This run uses the IHP SG13G2 PDK with a modified .lib file. The gates' delay, capacitance and power values were changed, so the results differ from those of the original IHP SG13G2. The other PDK files (.lef, .gds, wire RC) are unchanged.

<file path="src/rtl/stage_mem.sv">
// Memory-access pipeline stage and MEM/WB register with a req/ack data-bus handshake.
// Optional LL/SC support (llbit) is enabled by defining STAGE_MEM_LLSC_EN.
module stage_mem #(
  parameter int unsigned ADDR_W  = 32,
  parameter int unsigned MEMOP_W = 4
) (
  input  logic              clk,
  input  logic              rst,
  input  logic              we,
  input  logic [4:0]        waddr,
  input  logic [31:0]       wdata,
  input  logic [MEMOP_W-1:0] mem_op,
  input  logic [ADDR_W-1:0] mem_addr,
  input  logic              we_hilo,
  input  logic [31:0]       hi,
  input  logic [31:0]       lo,
  output logic              we_o,
  output logic [4:0]        waddr_o,
  output logic [31:0]       wdata_o,
  output logic              we_hilo_o,
  output logic [31:0]       hi_o,
  output logic [31:0]       lo_o,
  output logic              stall_req,
  output logic              addr_err,
  output logic              bus_req,
  output logic              bus_we,
  output logic [ADDR_W-1:0] bus_addr,
  output logic [3:0]        bus_sel,
  output logic [31:0]       bus_wdata,
  input  logic [31:0]       bus_rdata,
  input  logic              bus_ack
);

  localparam logic [MEMOP_W-1:0] OpLb  = MEMOP_W'(1);
  localparam logic [MEMOP_W-1:0] OpLbu = MEMOP_W'(2);
  localparam logic [MEMOP_W-1:0] OpLh  = MEMOP_W'(3);
  localparam logic [MEMOP_W-1:0] OpLhu = MEMOP_W'(4);
  localparam logic [MEMOP_W-1:0] OpLw  = MEMOP_W'(5);
  localparam logic [MEMOP_W-1:0] OpSb  = MEMOP_W'(6);
  localparam logic [MEMOP_W-1:0] OpSh  = MEMOP_W'(7);
  localparam logic [MEMOP_W-1:0] OpSw  = MEMOP_W'(8);
`ifdef STAGE_MEM_LLSC_EN
  localparam logic [MEMOP_W-1:0] OpLl  = MEMOP_W'(9);
  localparam logic [MEMOP_W-1:0] OpSc  = MEMOP_W'(10);
`endif

  localparam logic [1:0] SzByte = 2'd0;
  localparam logic [1:0] SzHalf = 2'd1;
  localparam logic [1:0] SzWord = 2'd2;

  typedef enum logic [0:0] {StIdle, StBusy} state_e;

  state_e      state_q, state_d;
  logic        wb_we_q, wb_we_d;
  logic [4:0]  wb_waddr_q, wb_waddr_d;
  logic [31:0] wb_wdata_q, wb_wdata_d;
  logic        wb_we_hilo_q, wb_we_hilo_d;
  logic [31:0] wb_hi_q, wb_hi_d;
  logic [31:0] wb_lo_q, wb_lo_d;
  logic        addr_err_q, addr_err_d;

  logic        is_load, is_store, is_signed;
  logic [1:0]  size;
  logic        misaligned, sc_fail, start;
  logic [7:0]  ld_byte;
  logic [15:0] ld_half;
  logic [31:0] load_data;

`ifdef STAGE_MEM_LLSC_EN
  logic        is_ll, is_sc;
  logic        llbit_q, llbit_d;
`endif

  always_comb begin
    is_load   = 1'b0;
    is_store  = 1'b0;
    is_signed = 1'b0;
    size      = SzWord;
`ifdef STAGE_MEM_LLSC_EN
    is_ll     = 1'b0;
    is_sc     = 1'b0;
`endif
    case (mem_op)
      OpLb:  begin is_load = 1'b1; is_signed = 1'b1; size = SzByte; end
      OpLbu: begin is_load = 1'b1; size = SzByte; end
      OpLh:  begin is_load = 1'b1; is_signed = 1'b1; size = SzHalf; end
      OpLhu: begin is_load = 1'b1; size = SzHalf; end
      OpLw:  begin is_load = 1'b1; end
      OpSb:  begin is_store = 1'b1; size = SzByte; end
      OpSh:  begin is_store = 1'b1; size = SzHalf; end
      OpSw:  begin is_store = 1'b1; end
`ifdef STAGE_MEM_LLSC_EN
      OpLl:  begin is_load = 1'b1; is_ll = 1'b1; end
      OpSc:  begin is_store = 1'b1; is_sc = 1'b1; end
`endif
      default: ;
    endcase
  end

  always_comb begin
    misaligned = 1'b0;
    if (is_load || is_store) begin
      if (size == SzHalf) misaligned = mem_addr[0];
      if (size == SzWord) misaligned = (mem_addr[1:0] != 2'b00);
    end
`ifdef STAGE_MEM_LLSC_EN
    sc_fail = is_sc && !llbit_q;
`else
    sc_fail = 1'b0;
`endif
    start = (is_load || is_store) && !misaligned && !sc_fail;
  end

  // Bus side is combinational from the EX inputs; the stall keeps them stable while busy.
  always_comb begin
    bus_addr  = {mem_addr[ADDR_W-1:2], 2'b00};
    bus_we    = is_store;
    bus_sel   = 4'b1111;
    bus_wdata = wdata;
    case (size)
      SzByte: begin
        bus_wdata = {4{wdata[7:0]}};
        case (mem_addr[1:0])
          2'd0:    bus_sel = 4'b1000;
          2'd1:    bus_sel = 4'b0100;
          2'd2:    bus_sel = 4'b0010;
          default: bus_sel = 4'b0001;
        endcase
      end
      SzHalf: begin
        bus_wdata = {2{wdata[15:0]}};
        bus_sel   = mem_addr[1] ? 4'b0011 : 4'b1100;
      end
      default: ;
    endcase
  end

  always_comb begin
    case (mem_addr[1:0])
      2'd0:    ld_byte = bus_rdata[31:24];
      2'd1:    ld_byte = bus_rdata[23:16];
      2'd2:    ld_byte = bus_rdata[15:8];
      default: ld_byte = bus_rdata[7:0];
    endcase
    ld_half = mem_addr[1] ? bus_rdata[15:0] : bus_rdata[31:16];
    case (size)
      SzByte:  load_data = {{24{is_signed & ld_byte[7]}}, ld_byte};
      SzHalf:  load_data = {{16{is_signed & ld_half[15]}}, ld_half};
      default: load_data = bus_rdata;
    endcase
  end

  always_comb begin
    state_d      = state_q;
    bus_req      = 1'b0;
    stall_req    = 1'b0;
    wb_we_d      = we;
    wb_waddr_d   = waddr;
    wb_wdata_d   = wdata;
    wb_we_hilo_d = we_hilo;
    wb_hi_d      = hi;
    wb_lo_d      = lo;
    addr_err_d   = 1'b0;
`ifdef STAGE_MEM_LLSC_EN
    llbit_d      = llbit_q;
`endif
    unique case (state_q)
      StIdle: begin
        if (misaligned) begin
          wb_we_d      = 1'b0;
          wb_we_hilo_d = 1'b0;
          addr_err_d   = 1'b1;
        end else if (sc_fail) begin
          wb_wdata_d = 32'd0;
        end else if (start) begin
          bus_req      = 1'b1;
          stall_req    = 1'b1;
          wb_we_d      = 1'b0;
          wb_we_hilo_d = 1'b0;
          state_d      = StBusy;
        end
      end
      StBusy: begin
        bus_req = 1'b1;
        if (bus_ack) begin
          state_d = StIdle;
          if (is_load) wb_wdata_d = load_data;
          if (is_store) wb_we_d = 1'b0;
`ifdef STAGE_MEM_LLSC_EN
          if (is_ll) llbit_d = 1'b1;
          if (is_store) llbit_d = 1'b0;
          if (is_sc) begin
            wb_we_d    = we;
            wb_wdata_d = 32'd1;
          end
`endif
        end else begin
          stall_req    = 1'b1;
          wb_we_d      = 1'b0;
          wb_we_hilo_d = 1'b0;
        end
      end
      default: state_d = StIdle;
    endcase
    if (!rst) begin
      bus_req   = 1'b0;
      stall_req = 1'b0;
    end
  end

  always_ff @(posedge clk) begin
    if (!rst) begin
      state_q      <= StIdle;
      wb_we_q      <= 1'b0;
      wb_waddr_q   <= 5'd0;
      wb_wdata_q   <= 32'd0;
      wb_we_hilo_q <= 1'b0;
      wb_hi_q      <= 32'd0;
      wb_lo_q      <= 32'd0;
      addr_err_q   <= 1'b0;
`ifdef STAGE_MEM_LLSC_EN
      llbit_q      <= 1'b0;
`endif
    end else begin
      state_q      <= state_d;
      wb_we_q      <= wb_we_d;
      wb_waddr_q   <= wb_waddr_d;
      wb_wdata_q   <= wb_wdata_d;
      wb_we_hilo_q <= wb_we_hilo_d;
      wb_hi_q      <= wb_hi_d;
      wb_lo_q      <= wb_lo_d;
      addr_err_q   <= addr_err_d;
`ifdef STAGE_MEM_LLSC_EN
      llbit_q      <= llbit_d;
`endif
    end
  end

  assign we_o      = wb_we_q;
  assign waddr_o   = wb_waddr_q;
  assign wdata_o   = wb_wdata_q;
  assign we_hilo_o = wb_we_hilo_q;
  assign hi_o      = wb_hi_q;
  assign lo_o      = wb_lo_q;
  assign addr_err  = addr_err_q;

endmodule

</file>
<file path="config.mk">
export PLATFORM = ihp-sg13g2
export DESIGN_NAME = stage_mem
export DESIGN_NICKNAME = d
export VERILOG_FILES = /design/src/rtl/stage_mem.sv
export SDC_FILE = /design/constraint.sdc
export NUM_CORES = 1
export LEC_CHECK = 0
export ABC_CLOCK_PERIOD_IN_PS = 1470
export BUFFER_PORTS_ARGS = -buffer_cell sg13g2_buf_2
export CORE_UTILIZATION = 36
export CTS_CLUSTER_DIAMETER = 200
export DETAILED_ROUTE_END_ITERATION = 8
export GPL_TIMING_DRIVEN = 0
export LIB_FILES = /design/modified/sg13g2_stdcell_typ_1p20V_25C.lib
export PLACE_DENSITY_LB_ADDON = 0.05
export SLEW_MARGIN = 30
export SYNTH_ARGS = -nofsm -noshare
export SYNTH_HDL_FRONTEND = slang
export SYNTH_SLANG_ARGS = --single-unit
</file>
<file path="constraint.sdc">
create_clock -name clk -period 1.47 [get_ports clk]
set_input_delay 0.294 -clock clk [delete_from_list [all_inputs] [get_ports clk]]
set_output_delay 0.294 -clock clk [all_outputs]
set_load 0.02 [all_outputs]
</file>
<file path="ihp-sg13g2_excerpts/config.mk">
# Excerpt of ihp-sg13g2/config.mk
# The design's config.mk overrides what is set with ?=.
export DONT_USE_CELLS += \
sg13g2_lgcp_1 \
sg13g2_sighold \
sg13g2_slgcp_1 \
sg13g2_dfrbp_2
export MIN_ROUTING_LAYER    ?= Metal2
export MAX_ROUTING_LAYER    ?= Metal5
</file>
<file path="ihp-sg13g2_excerpts/tech.lef">
# Excerpt of ihp-sg13g2/lef/sg13g2_tech.lef
LAYER Metal2
  TYPE ROUTING ;
  DIRECTION VERTICAL ;
  PITCH 0.48 ;
  WIDTH 0.20 ;
END Metal2
LAYER Metal3
  TYPE ROUTING ;
  DIRECTION HORIZONTAL ;
  PITCH 0.42 ;
  WIDTH 0.20 ;
END Metal3
LAYER Metal4
  TYPE ROUTING ;
  DIRECTION VERTICAL ;
  PITCH 0.48 ;
  WIDTH 0.20 ;
END Metal4
LAYER Metal5
  TYPE ROUTING ;
  DIRECTION HORIZONTAL ;
  PITCH 0.42 ;
  WIDTH 0.20 ;
END Metal5
# Excerpt of ihp-sg13g2/lef/sg13g2_stdcell.lef
SITE CoreSite
  CLASS CORE ;
  SIZE 0.48 BY 3.78 ;
END CoreSite
</file>
<file path="ihp-sg13g2_excerpts/setRC.tcl">
# Excerpt of ihp-sg13g2/setRC.tcl
# Resistance in kohm and capacitance in pF, per um of wire. Final timing uses extracted values instead.
set_layer_rc -layer Metal2 -resistance 2.53519E-03 -capacitance 1.69121E-04
set_layer_rc -layer Metal3 -resistance 1.54329E-03 -capacitance 1.82832E-04
set_layer_rc -layer Metal4 -resistance 6.31424E-04 -capacitance 1.66454E-04
set_layer_rc -layer Metal5 -resistance 6.84051E-04 -capacitance 8.57431E-05
set_wire_rc -signal -resistance 2.07259E-03 -capacitance 1.73072E-04
set_wire_rc -clock -resistance 2.48603E-03 -capacitance 1.44812E-04
</file>
<file path="ihp-sg13g2_excerpts/modified/cells.lib">
/* modified .lib (not the original values) */
/* An excerpt, not the whole library; the values are the modified ones that the flow read. Cells:
   for some kinds of gate, the type with the most instances after synthesis of the first run. It
   also covers part of the worst setup path after synthesis of the first run. Some of that path's
   arcs have their delay table, with only the index points near the path's slews and loads. Where
   several tables fit an arc's edges, the slowest sets its delay; tables that set no delay on this
   path are left out. The other tables are samples, cut to their first index points. Everything else
   is left out. */
/* /design/modified/sg13g2_stdcell_typ_1p20V_25C.lib (modified) */
library (sg13g2_stdcell_typ_1p20V_25C) {
  delay_model : table_lookup;
  capacitive_load_unit (1,pf);
  leakage_power_unit : "1pW";
  time_unit : "1ns";
  voltage_unit : "1V";
  nom_voltage : 1.2;
  power_lut_template (POWER_7x7ds1) {
    variable_1 : input_transition_time;
    variable_2 : total_output_net_capacitance;
  }
  lu_table_template (TIMING_DELAY_7x7ds1) {
    variable_1 : input_net_transition;
    variable_2 : total_output_net_capacitance;
  }
  power_lut_template (passive_POWER_7x1ds1) {
    variable_1 : input_transition_time;
  }
  cell (sg13g2_a21oi_1) {
    area : 9.072;
    cell_leakage_power : 52.6594;
    pin (Y) {
      direction : "output";
      function : "!((A1*A2)+B1)";
    }
    pin (A1) {
      direction : "input";
      capacitance : 0.00358656;
    }
    pin (A2) {
      direction : "input";
      capacitance : 0.00362889;
    }
    pin (B1) {
      direction : "input";
      capacitance : 0.00342517;
    }
  }
  cell (sg13g2_a22oi_1) {
    area : 10.8486;
    pin (Y) {
      direction : "output";
      function : "!((A1*A2)+(B1*B2))";
      timing () {
        related_pin : "A2";
        timing_sense : negative_unate;
        timing_type : combinational;
        when : "(A1 * B1)";
        cell_rise (TIMING_DELAY_7x7ds1) {
          index_1 ("0.0186, 0.0966, 0.174");
          index_2 ("0.001, 0.0234");
          values ( \
            "0.0491131, 0.153736", \
            "0.0731498, 0.180761", \
            "0.0881968, 0.203446" \
          );
        }
      }
    }
    pin (A1) {
      direction : "input";
      capacitance : 0.0036933;
    }
    pin (A2) {
      direction : "input";
      capacitance : 0.00368387;
    }
    pin (B1) {
      direction : "input";
      capacitance : 0.00361507;
    }
    pin (B2) {
      direction : "input";
      capacitance : 0.00358831;
    }
  }
  cell (sg13g2_and2_1) {
    area : 9.072;
    cell_leakage_power : 97.7031;
    pin (X) {
      direction : "output";
      function : "(A*B)";
      timing () {
        related_pin : "A";
        timing_sense : positive_unate;
        timing_type : combinational;
        cell_rise (TIMING_DELAY_7x7ds1) {
          index_1 ("0.0186, 0.0966, 0.174");
          index_2 ("0.001, 0.0234");
          values ( \
            "0.0510491, 0.104013", \
            "0.0758351, 0.129549", \
            "0.0921005, 0.14645" \
          );
        }
      }
      internal_power () {
        related_pin : "B";
        rise_power (POWER_7x7ds1) {
          index_1 ("0.0186, 0.0966");
          index_2 ("0.001, 0.0234");
          values ( \
            "0.00866145, 0.00910755", \
            "0.00838818, 0.00878753" \
          );
        }
      }
    }
    pin (A) {
      direction : "input";
      capacitance : 0.00300022;
    }
    pin (B) {
      direction : "input";
      capacitance : 0.00299262;
    }
  }
  cell (sg13g2_buf_1) {
    area : 7.2576;
    cell_leakage_power : 57.3648;
    pin (X) {
      direction : "output";
      function : "A";
    }
    pin (A) {
      direction : "input";
      capacitance : 0.00201442;
    }
  }
  cell (sg13g2_buf_2) {
    area : 9.072;
    pin (X) {
      direction : "output";
      function : "A";
      timing () {
        related_pin : "A";
        timing_sense : positive_unate;
        timing_type : combinational;
        cell_rise (TIMING_DELAY_7x7ds1) {
          index_1 ("0.0186, 0.0966");
          index_2 ("0.001, 0.0468");
          values ( \
            "0.0639179, 0.14387", \
            "0.1066, 0.187784" \
          );
        }
      }
    }
    pin (A) {
      direction : "input";
      capacitance : 0.00233114;
    }
  }
  cell (sg13g2_dfrbpq_1) {
    area : 48.9888;
    cell_leakage_power : 275.679;
    pin (Q) {
      direction : "output";
      function : "IQ";
      timing () {
        related_pin : "CLK";
        timing_sense : non_unate;
        timing_type : rising_edge;
        cell_rise (TIMING_DELAY_7x7ds1) {
          index_1 ("0.0186, 0.0966");
          index_2 ("0.001, 0.0234");
          values ( \
            "0.123486, 0.175029", \
            "0.153168, 0.205165" \
          );
        }
      }
    }
    pin (CLK) {
      direction : "input";
      capacitance : 0.00290816;
      internal_power () {
        rise_power (passive_POWER_7x1ds1) {
          index_1 ("0.0186, 0.0966, 0.174");
          values ( \
            "0.0107154, 0.0103407, 0.0103663" \
          );
        }
      }
    }
    pin (D) {
      direction : "input";
      capacitance : 0.0014906;
    }
    pin (RESET_B) {
      direction : "input";
      capacitance : 0.00534099;
    }
    ff (IQ,IQN) {
      clear : "RESET_B'";
      clocked_on : "CLK";
      next_state : "D";
    }
  }
  cell (sg13g2_inv_1) {
    area : 5.4432;
    cell_leakage_power : 33.3917;
    pin (Y) {
      direction : "output";
      function : "!(A)";
      timing () {
        related_pin : "A";
        timing_sense : negative_unate;
        timing_type : combinational;
        cell_rise (TIMING_DELAY_7x7ds1) {
          index_1 ("0.0186, 0.0966");
          index_2 ("0.001, 0.0234, 0.039");
          values ( \
            "0.0166574, 0.0687665, 0.103791", \
            "0.0322651, 0.103177, 0.139597" \
          );
        }
      }
    }
    pin (A) {
      direction : "input";
      capacitance : 0.0025807;
    }
  }
  cell (sg13g2_mux2_1) {
    area : 18.144;
    cell_leakage_power : 137.95;
    pin (X) {
      direction : "output";
      function : "(!S*A0)+(S*A1)";
      timing () {
        related_pin : "S";
        timing_sense : negative_unate;
        timing_type : combinational;
        when : "(A0 * !A1)";
        cell_fall (TIMING_DELAY_7x7ds1) {
          index_1 ("0.0186, 0.0966");
          index_2 ("0.001, 0.0234");
          values ( \
            "0.142765, 0.210825", \
            "0.177152, 0.245137" \
          );
        }
      }
    }
    pin (A0) {
      direction : "input";
      capacitance : 0.0035313;
    }
    pin (A1) {
      direction : "input";
      capacitance : 0.00366345;
    }
    pin (S) {
      direction : "input";
      capacitance : 0.00641389;
    }
  }
  cell (sg13g2_nand2_1) {
    area : 7.2576;
    cell_leakage_power : 45.4975;
    pin (Y) {
      direction : "output";
      function : "!(A*B)";
      timing () {
        related_pin : "A";
        timing_sense : negative_unate;
        timing_type : combinational;
        cell_rise (TIMING_DELAY_7x7ds1) {
          index_1 ("0.0186, 0.0966, 0.174");
          index_2 ("0.001, 0.0234");
          values ( \
            "0.0254442, 0.0972835", \
            "0.0489503, 0.145055", \
            "0.0606808, 0.182905" \
          );
        }
      }
    }
    pin (A) {
      direction : "input";
      capacitance : 0.00360741;
    }
    pin (B) {
      direction : "input";
      capacitance : 0.00372265;
    }
  }
  cell (sg13g2_nor2_1) {
    area : 7.2576;
    cell_leakage_power : 38.1448;
    pin (Y) {
      direction : "output";
      function : "!(A+B)";
    }
    pin (A) {
      direction : "input";
      capacitance : 0.00364882;
    }
    pin (B) {
      direction : "input";
      capacitance : 0.00350287;
    }
  }
  cell (sg13g2_nor2b_1) {
    area : 9.072;
    pin (Y) {
      direction : "output";
      function : "!(A+!B_N)";
      timing () {
        related_pin : "B_N";
        timing_sense : positive_unate;
        timing_type : combinational;
        cell_fall (TIMING_DELAY_7x7ds1) {
          index_1 ("0.0186, 0.0966, 0.174");
          index_2 ("0.001, 0.0234");
          values ( \
            "0.0707144, 0.135503", \
            "0.110789, 0.176994", \
            "0.135665, 0.203047" \
          );
        }
      }
    }
    pin (A) {
      direction : "input";
      capacitance : 0.00350818;
    }
    pin (B_N) {
      direction : "input";
      capacitance : 0.00271912;
    }
  }
  cell (sg13g2_o21ai_1) {
    area : 9.072;
    cell_leakage_power : 101.312;
    pin (Y) {
      direction : "output";
      function : "!((A1+A2)*B1)";
      timing () {
        related_pin : "A1";
        timing_sense : negative_unate;
        timing_type : combinational;
        cell_rise (TIMING_DELAY_7x7ds1) {
          index_1 ("0.0186, 0.0966, 0.174");
          index_2 ("0.001, 0.0234, 0.039");
          values ( \
            "0.0808782, 0.270589, 0.400491", \
            "0.115371, 0.309799, 0.440043", \
            "0.1378, 0.343356, 0.474077" \
          );
        }
      }
      internal_power () {
        related_pin : "B1";
        rise_power (POWER_7x7ds1) {
          index_1 ("0.0186, 0.0966");
          index_2 ("0.001, 0.0234, 0.039");
          values ( \
            "0.00182971, 0.00238457, 0.00237633", \
            "0.00166401, 0.00212956, 0.00217166" \
          );
        }
      }
    }
    pin (A1) {
      direction : "input";
      capacitance : 0.00357384;
    }
    pin (A2) {
      direction : "input";
      capacitance : 0.00354104;
    }
    pin (B1) {
      direction : "input";
      capacitance : 0.00340221;
    }
  }
  cell (sg13g2_or2_1) {
    area : 9.072;
    cell_leakage_power : 89.6181;
    pin (X) {
      direction : "output";
      function : "(A+B)";
      timing () {
        related_pin : "A";
        timing_sense : positive_unate;
        timing_type : combinational;
        cell_rise (TIMING_DELAY_7x7ds1) {
          index_1 ("0.0186, 0.0966, 0.174");
          index_2 ("0.001, 0.0234");
          values ( \
            "0.049039, 0.106437", \
            "0.0813714, 0.139224", \
            "0.102222, 0.160832" \
          );
        }
      }
    }
    pin (A) {
      direction : "input";
      capacitance : 0.00293781;
    }
    pin (B) {
      direction : "input";
      capacitance : 0.00273357;
    }
  }
  cell (sg13g2_tiehi) {
    area : 7.2576;
    cell_leakage_power : 26.1297;
    pin (L_HI) {
      direction : "output";
      function : "1";
    }
  }
  cell (sg13g2_xnor2_1) {
    area : 14.5152;
    cell_leakage_power : 99.3312;
    pin (Y) {
      direction : "output";
      function : "!(A^B)";
      timing () {
        related_pin : "A";
        timing_sense : non_unate;
        timing_type : combinational;
        cell_rise (TIMING_DELAY_7x7ds1) {
          index_1 ("0.0186, 0.0966");
          index_2 ("0.001, 0.0234, 0.039");
          values ( \
            "0.070171, 0.240475, 0.356488", \
            "0.1057, 0.281972, 0.398454" \
          );
        }
      }
    }
    pin (A) {
      direction : "input";
      capacitance : 0.00539692;
    }
    pin (B) {
      direction : "input";
      capacitance : 0.00488478;
    }
  }
}
</file>
Results with the modified .lib:
Yosys cells after proc, flatten, opt, wreduce, memory -nomap -nowiden
Index checks and enable logic that the tools add are counted.
- register bits: 105
- bits in latches: 0
- memory bits (writable): 0
- memory bits (read-only): 0
- output and inout port bits: 175
- memories: 0
- add/subtract/negate cells: 0
- multipliers: 0
- div/mod/pow operators: 0
- magnitude comparators: 0
- equality and inequality tests: 12
- shifts and indexed selects: 0
- muxes and demuxes: 34
- bitwise gates (word level): 4
- reductions and logical operators: 12
- operators with widths (kind ; number):
    $pmux 32 s2 ; 3
    $mux 32 ; 2
    $pmux 8 s3 ; 1
    $mux 1 ; 19
    $eq 4x3->1 const B ; 4
    $mux 16 ; 1
    $pmux 4 s3 ; 1
    $reduce_or 3->1 ; 3
    $eq 4x2->1 const B ; 2
    $pmux 1 s2 ; 4
    $pmux 4 s2 ; 1
    $reduce_or 5->1 ; 1
    $eq 2x1->1 const B ; 2
    $eq 2x2->1 const B ; 2
    $eq 4x1->1 const B ; 1
    $eq 4x4->1 const B ; 1
    $logic_not 2->1 ; 2
    $mux 4 ; 1
    $pmux 2 s2 ; 1
    $reduce_or 2->1 ; 2
    $and 1x1->1 ; 2
    $not 1->1 ; 2
    $reduce_bool 2->1 ; 1
    $logic_and 1x1->1 ; 1
    2 further kinds ; 2

Longest topological paths before layout
Gate-level depths: netlist of the first run.
- word-level depth: 13
- gate-level depth with buffers: 9
- depth with buffers taken out: 5

Worst setup path after synthesis of the first run
OpenSTA, ideal clock, no wires.
- path type: input to output
- start: input port mem_op[1]
- end: output port bus_wdata[16]
- arrival time: 1.310 ns
- path slack: -0.134 ns
- stages: 8
- buffers on the path: 4
- cells stage by stage: buf_4 nor2b_1 a22oi_1 buf_2 and2_1 buf_2 buf_4 mux2_1
- longest elaborated chain between the ends: 5
- elaborated cells between the ends (all ways): 12
- those cells by class: 7 x eq/ne; 2 x mux; 3 x reduce/logical
- RTL lines (what ; line ; RTL):
    from (decl) ; 12 ; input logic [MEMOP_W-1:0] mem_op,
    $eq 4x3->1 (tied with other cells) ; 83 ; case (mem_op)
    $reduce_or 3->1 (no line) ; - ;
    $pmux 2 s2 * ; 83 ;
    $eq 2x1->1 or $logic_not 2->1 (tied branches) ; 120 ; case (size)
    $pmux 32 s2 * ; 120 ;
    to (decl) ; 29 ; output logic [31:0] bus_wdata,
Every way passes the cells marked *; elsewhere a longest branch is shown, timed or not.

Worst setup path in the final report of the first run
- start: input port mem_op[1]
- end: output port bus_wdata[23]
Same word-level chain as after synthesis.

Cells and area after synthesis of the first run, for the excerpt's cell types
- cells by type (cell type ; number ; area (um^2)):
    dfrbpq_1 ; 105 ; 5143.8
    and2_1 ; 71 ; 644.1
    buf_1 ; 60 ; 435.5
    o21ai_1 ; 52 ; 471.7
    a21oi_1 ; 32 ; 290.3
    nand2_1 ; 32 ; 232.2
    inv_1 ; 24 ; 130.6
    mux2_1 ; 20 ; 362.9
    a22oi_1 ; 11 ; 119.3
    nor2_1 ; 7 ; 50.8
    buf_2 ; 5 ; 45.4
    nor2b_1 ; 3 ; 27.2
    xnor2_1 ; 1 ; 14.5
    or2_1 ; 1 ; 9.1
    tiehi ; 1 ; 7.3
    types not in the excerpt (18) ; 49 ; 791.1
    all cells ; 474 ; 8775.8

Slew, load and delay along the worst setup path after synthesis of the first run
OpenSTA, ideal clock, no wires.
- path type: input to output
- arrival at the input port: 0.2940 ns
- arcs (cell type ; pins ; edge in and out ; slew at the input (ns) ; load (pF) ; cell delay (ns)):
    buf_4 ; A -> X ; fall -> fall ; 0.0000 ; 0.0402 ; 0.0919
    nor2b_1 ; B_N -> Y ; fall -> fall ; 0.0506 ; 0.0070 ; 0.1046
    a22oi_1 ; A2 -> Y ; fall -> rise ; 0.0435 ; 0.0024 ; 0.0632
    buf_2 ; A -> X ; rise -> rise ; 0.0524 ; 0.0391 ; 0.1493
    and2_1 ; A -> X ; rise -> rise ; 0.1020 ; 0.0024 ; 0.0803
    buf_2 ; A -> X ; rise -> rise ; 0.0224 ; 0.0316 ; 0.1196
    buf_4 ; A -> X ; rise -> rise ; 0.0851 ; 0.0595 ; 0.1765
    mux2_1 ; S -> X ; rise -> fall ; 0.0867 ; 0.0200 ; 0.2304
- arrival time: 1.3098 ns
- required time: 1.1760 ns
- path slack: -0.1338 ns

Results with the modified .lib:
==> run metrics, run 1 <==
result of the run complete, but fails checks; failing checks max-fanout violations, negative setup slack; vias post-DR 4909; pin count of the biggest net entering global routing 17; final antenna diode count 0; largest family of logic cells by synthesized area simple AND/OR/NAND/NOR gates; number of input and output port buffers inserted 310; area growth from synthesis to layout 66.1%; clock transition at the register clock pins on the worst setup and hold paths after CTS around 0.030 ns; Data arrival, critical path 1.42 ns; TritonCTS clock tree done; critical path launch point type input pin; clock latency at the later pin of the worst-skew pair 0.33 ns; post-cts hold buffer count 0; worst hold path class in -> reg; overall die width 191 µm; Well Taps 0; setup violators final 29; Final Util 0.620; endpoint required time on the critical path about 1.2 ns; share of cells above drive strength 1 0.420; clock net sink count 105; Cell variety after synth 33; TritonRoute pass-1 iters 4; wire length on Metal3 13400 µm; count of placed standard cells including taps 919; Slew Viols, Final 0; Routability Congestion 0.644; post-synthesis instance area between 8000 and 9000 µm²; relative slew slack 0.847; total congestion overflow after global routing 0; sort of element at the end of the critical path primary output; wire length on Metal2 between 15000 and 20000 µm; top-level I/O count roughly 350; Metal4 Wirelength 1100 µm; final worst path period need 1.71 ns; Final HPWL DP 24600 µm; Synth Area per Inst 18.5 µm²; Syn Inst Count ~470; Post-Layout Inst Area 14600 µm²; cell chain of the critical path buf_16 > buf_16 > buf_16 > nor2b_2 > a22oi_1 > buf_8 > and2_2 > buf_16 > buf_16 > mux2_2 > buf_8; overall die area 36500 µm²; count of yosys warnings during synthesis 1; #FFs+latches synth 105; average detailed-routed wire length per instance 30.6 µm; static leakage between 300 and 400 nW; core box area 23500 µm²; first-pass GRT wire length 40800 µm; cell type with the highest aggregate area in the netlist sg13g2_dfrbpq_1; worst path setup slack after routing -0.245 ns; maximum level of the CTS H-tree 4; number of global-route vias before repair 4994; Critical Path Most Common Cell sg13g2_buf_16; Setup TNS -5.84 ns; number of nets in the final layout 1142; final total power 7.76 mW; most instantiated library cell after synthesis sg13g2_dfrbpq_1; worst slack, placed -1.39 ns; Crit path largest cell delay about 0.19 ns; Cell Pwr Density 532 nW/µm²; Worst VDD drop 8060 µV; DRC errors left 0; setup repair after global routing missed its margin yes; slowest CP cell sg13g2_mux2_2; most numerous cell types in the synthesized netlist sg13g2_dfrbpq_1, sg13g2_and2_1, sg13g2_buf_1; starting density of the core 0.373; total routed wirelength 29800 µm; number of maximum-capacitance violations 0; leading cell types by total area after synthesis sg13g2_dfrbpq_1, sg13g2_and2_1, sg13g2_o21ai_1, sg13g2_buf_1, sg13g2_mux2_1; antenna violation net count after detailed routing 0; number of buffers created by CTS 17; vias per cell between 5 and 6; number of max-fanout violations in the final report 1; final clock skew slightly above 0.004 ns; area after detailed placement 12700 µm²; worst hold-check slack 0.101 ns; start-to-end type of the worst setup path in -> out; non-filler cells, final 973; primary flip-flop cell chosen by synthesis mapping sg13g2_dfrbpq_1; Core Rows 40; gr usage total 0.105; simple logic cell fraction of the synthesized area 0.133; area fraction of the dominant cell type after synthesis 0.586; CP Max Fanout 8; initial antenna violation count 0; floorplan die height 191 µm; xor/xnor cell area share of the yosys netlist 0.00165; initial DRC count 266; slew at the pin closest to its max-slew limit 0.384 ns; clk root buf sg13g2_buf_8; clock buffer depth 2; number of endpoints with negative hold slack in the final report 0; post-route clock period utilization 1.17; area fraction in compound gates after synthesis 0.130; fmax 583 MHz; mux cell area share after synthesis 0.0571; post-synthesis sequential area ratio 0.586
-- report_power, final --
part	switching, mW	internal, mW
logic	0.611	0.628
registers	0.0232	3.89
clock network	0.804	1.80
total	1.44	6.32
-- kinds of logic (layout without fill, tap and decap cells) --
family / count (synthesis) / count (layout)
AOI/OAI and AO/OA: 113 / 113
xor gates and xnor gates: 1 / 1
buffers and inverters: 97 / 491
DFF: 105 / 105
muxes: 26 / 26
other: 2 / 107
and+or+nand+nor: 130 / 130
-- layer usage --
layer / track usage / part of all wire
Metal3: 0.170 / 0.45
Metal5: 0 / 0
Metal4: 0.00134 / 0.037
Metal2: 0.259 / 0.51
-- final timing paths --
| check | from | to | slack (ns) | depth (start not counted) |
|---|---|---|---|---|
| worst max-delay path | mem_op[1] | bus_wdata[23] | -0.24 | 11 |
| worst min-delay path | hi[21] | hi_o[21] | 0.10 | 2 |
| worst max register to register | state_q | wdata_o[26] | 0.37 | 6 |
| worst min register to register | state_q | addr_err | 0.37 | 3 |
-- timing repair --
action	4_1_cts	5_1_grt
hold endpoints to repair	0	0
gates resized for setup	82	41
setup buffers	20	17
pin swaps	11	18
endpoints found under the setup margin	60	56
-- cell usage in the layout (no fill, tap or decap), drive strengths merged, types with 2 or more instances in the layout --
| master | instances |
|---|---|
| and2 | 71 |
| o21ai | 52 |
| tielo | 2 |
| nor2b | 4 |
| a22oi | 11 |
| buf | 467 |
| nor3 | 4 |
| nand2 | 32 |
| tiehi | 105 |
| and3 | 2 |
| dfrbpq | 105 |
| a221oi | 17 |
| and4 | 2 |
| a21oi | 32 |
| mux2 | 25 |
| nand2b | 2 |
| nor2 | 9 |
| inv | 24 |
-- critical path, delay by kind of cell --
family / cells / cell delay, ns
buffers and inverters: 7 / 0.64
AO/OA/AOI/OAI: 1 / 0.09
AND/OR/NAND/NOR: 2 / 0.21
multiplexers: 1 / 0.19
-- registers in the layout, summed over array words and instances, names as in the netlist --
| name | flops |
|---|---|
| lo_o | 32 |
| wdata_o | 32 |
| we_o | 1 |
| addr_err | 1 |
| we_hilo_o | 1 |
| waddr_o | 5 |
| hi_o | 32 |
| state_q | 1 |
-- final cells by class --
cell class / count / area [µm²]
plain buffers: 70 / 742
tie cells: 107 / 777
fillers: 1240 / 8940
inverters: 24 / 132
multi-input cells: 270 / 2880
repair buffers: 373 / 4060
clock buffers: 24 / 851
flip-flops and latches: 105 / 5140
No activity file was read; power rests on OpenSTA's default activity.
==> inputs of run 2 (changes only) <==
--- a/config.mk
+++ b/config.mk
@@ -7,7 +7,9 @@
 export LEC_CHECK = 0
 export ABC_CLOCK_PERIOD_IN_PS = 1470
 export BUFFER_PORTS_ARGS = -buffer_cell sg13g2_buf_2
-export CORE_UTILIZATION = 36
+export CELL_PAD_IN_SITES_DETAIL_PLACEMENT = 0
+export CELL_PAD_IN_SITES_GLOBAL_PLACEMENT = 1
+export CORE_UTILIZATION = 30
 export CTS_CLUSTER_DIAMETER = 200
 export DETAILED_ROUTE_END_ITERATION = 8
 export GPL_TIMING_DRIVEN = 0
Results with the modified .lib:
==> run metrics, run 2 (synthesis results as in run 1) <==
Data arrival, critical path 1.38 ns (-0.04 ns); slew at the pin closest to its max-slew limit 0.313 ns (-0.0704 ns); overall die width 206 µm (+7.8%); first-pass GRT wire length 42600 µm (+4.5%); number of nets in the final layout 1137 (-0.44%); number of max-fanout violations in the final report 1 (unchanged); clock transition at the register clock pins on the worst setup and hold paths after CTS 0.03 ns (about the same); total congestion overflow after global routing 0 (unchanged); slowest CP cell sg13g2_mux2_2; vias per cell 4.95 (-1.8%); most used cells in the layout excluding fill and tap cells sg13g2_buf_2, sg13g2_dfrbpq_1, sg13g2_tiehi; worst-case register-to-register setup slack 0.22 ns (-0.15 ns); failing checks max-fanout violations, negative setup slack; clock latency at the later pin of the worst-skew pair 0.33 ns (about the same); area after detailed placement 12700 µm² (unchanged); worst hold-check slack 0.0964 ns (-0.00498 ns); number of maximum-capacitance violations 0 (unchanged); Well Taps 0 (unchanged); Setup TNS -4.59 ns (+1.25 ns); setup violators final 30 (+3.4%); final antenna diode count 0 (unchanged); Final HPWL DP 26500 µm (+7.4%); Slew Viols, Final 0 (unchanged); number of buffers created by CTS 17 (unchanged); area growth from synthesis to layout 65.5%; critical path launch point type input pin; TritonRoute pass-1 iters 4 (unchanged); static leakage 459 nW (+41%); number of endpoints with negative hold slack in the final report 0 (unchanged); cell chain of the critical path buf_16 > buf_16 > nor2b_2 > a22oi_1 > buf_8 > and2_2 > buf_16 > buf_16 > buf_16 > mux2_2 > buf_8; final clock skew 0.00797 ns (+0.00383 ns); Worst VDD drop 7750 µV (-3.8%); number of input and output port buffers inserted 310 (unchanged); worst hold path class in -> reg; Worst path depth 11 (unchanged); crit path launch mem_op[1]; initial DRC count 242 (-9.0%); R2R Path End wdata_o[21]; family with the most delay on the worst path buffers and inverters; core box area 28300 µm² (+21%); total routed wirelength 31200 µm (+4.5%); setup repair after global routing missed its margin yes; share of cells above drive strength 1 0.426 (+0.00527); most common library cell in the layout ignoring fill and taps sg13g2_buf_2; starting density of the core 0.310 (-0.0636); Routability Congestion 0.665 (+3.4%); post-cts hold buffer count 0 (unchanged); top-level I/O count 349 (unchanged); Critical Path Most Common Cell sg13g2_buf_16; Metal4 Wirelength 547 µm (-50%); Core Rows 44 (+10%); initial antenna violation count 0 (unchanged); clock buffer depth 2 (unchanged); fmax 598 MHz (+2.6%); wire length on Metal3 14600 µm (+8.9%); Post-Layout Inst Area 14500 µm² (-0.36%); wire length on Metal2 16000 µm (+4.5%); Cell Pwr Density 536 nW/µm² (+0.65%); worst setup path endpoint bus_wdata[19]; Buf+Inv Stages, Crit Path 7 (unchanged); result of the run complete, but fails checks; endpoint required time on the critical path 1.18 ns (about the same); antenna violation net count after detailed routing 0 (unchanged); number of global-route vias before repair 5186 (+3.8%); reg2reg start state_q; floorplan die height 206 µm (+7.8%); sort of element at the end of the critical path primary output; clk root buf sg13g2_buf_8; worst slack, placed -1.40 ns (-0.0128 ns); start-to-end type of the worst setup path in -> out; worst path setup slack after routing -0.202 ns (+0.0431 ns); relative slew slack 0.875 (+0.0281); DRC errors left 0 (unchanged); pin count of the biggest net entering global routing 17 (unchanged); gr usage total 0.0950 (-0.0101); final worst path period need 1.67 ns (-0.0431 ns); vias post-DR 4794 (-2.3%); average detailed-routed wire length per instance 32.2 µm (+5.0%); overall die area 42500 µm² (+16%); CP Max Fanout 8 (unchanged); maximum level of the CTS H-tree 4 (unchanged); length in cells of the worst reg-to-reg path 6 (unchanged); Crit path largest cell delay 0.19 ns (about the same); final total power 7.78 mW (+0.28%); post-route clock period utilization 1.14 (-0.0293); TritonCTS clock tree done; clock net sink count 105 (unchanged)
-- run 2: final cells by class --
| type | instances | area, µm² |
|---|---|---|
| timing repair buffer | 367 | 3970 |
| buffer | 71 | 771 |
| clock buffer | 24 | 851 |
| fill | 1663 | 13800 |
| tie | 107 | 777 |
| multi-input combinational | 270 | 2880 |
| inverter | 24 | 134 |
| sequential | 105 | 5140 |
-- run 2: worst min-delay path by stage --
stage | from | to | slack [ns] | cells past startpoint
final | lo[15] | lo_o[15] | 0.1 | 2
after global routing | lo[20] | lo_o[20] | 0.05 | 2
after CTS | lo[14] | lo_o[14] | 0.06 | 2
after detailed placement | state_q | addr_err | 0.37 | 3
after global placement | state_q | addr_err | 0.37 | 3
after floorplan | state_q | addr_err | 0.31 | 3
-- run 2: per-layer routing --
metal   track usage  share of wire  up-vias
Metal4      0.00272          0.018        3
Metal2        0.225           0.51     2198
Metal5            0        0.00026        -
Metal3        0.159           0.47       72
Metal1            -              -     2521
-- run 2: power by group --
part,switching (mW),internal [mW]
Sequential,0.0232,3.89
Clock,0.832,1.80
Combinational,0.610,0.623
-- run 2: worst register-to-register path, stage delays in order, from the launching register on --
cell             delay, ns
sg13g2_dfrbpq_1       0.18
sg13g2_and4_1         0.12
sg13g2_buf_1          0.18
sg13g2_buf_1          0.20
sg13g2_buf_1          0.26
sg13g2_o21ai_1        0.13
sg13g2_a21oi_1        0.09
-- run 2: timing repair --
item | CTS | global route
gates resized for setup | 75 | 41
pin swaps | 8 | 10
setup endpoints to repair | 62 | 61
cloned | 0 | 0
setup buffers | 19 | 11
-- run 2: metrics by stage --
stage / cells / utilization
floorplan: 579 / -
global placement: 889 / 0.439
detailed placement: 919 / 0.446
CTS: 961 / 0.503
global route: 968 / 0.512
finish: 968 / 0.512
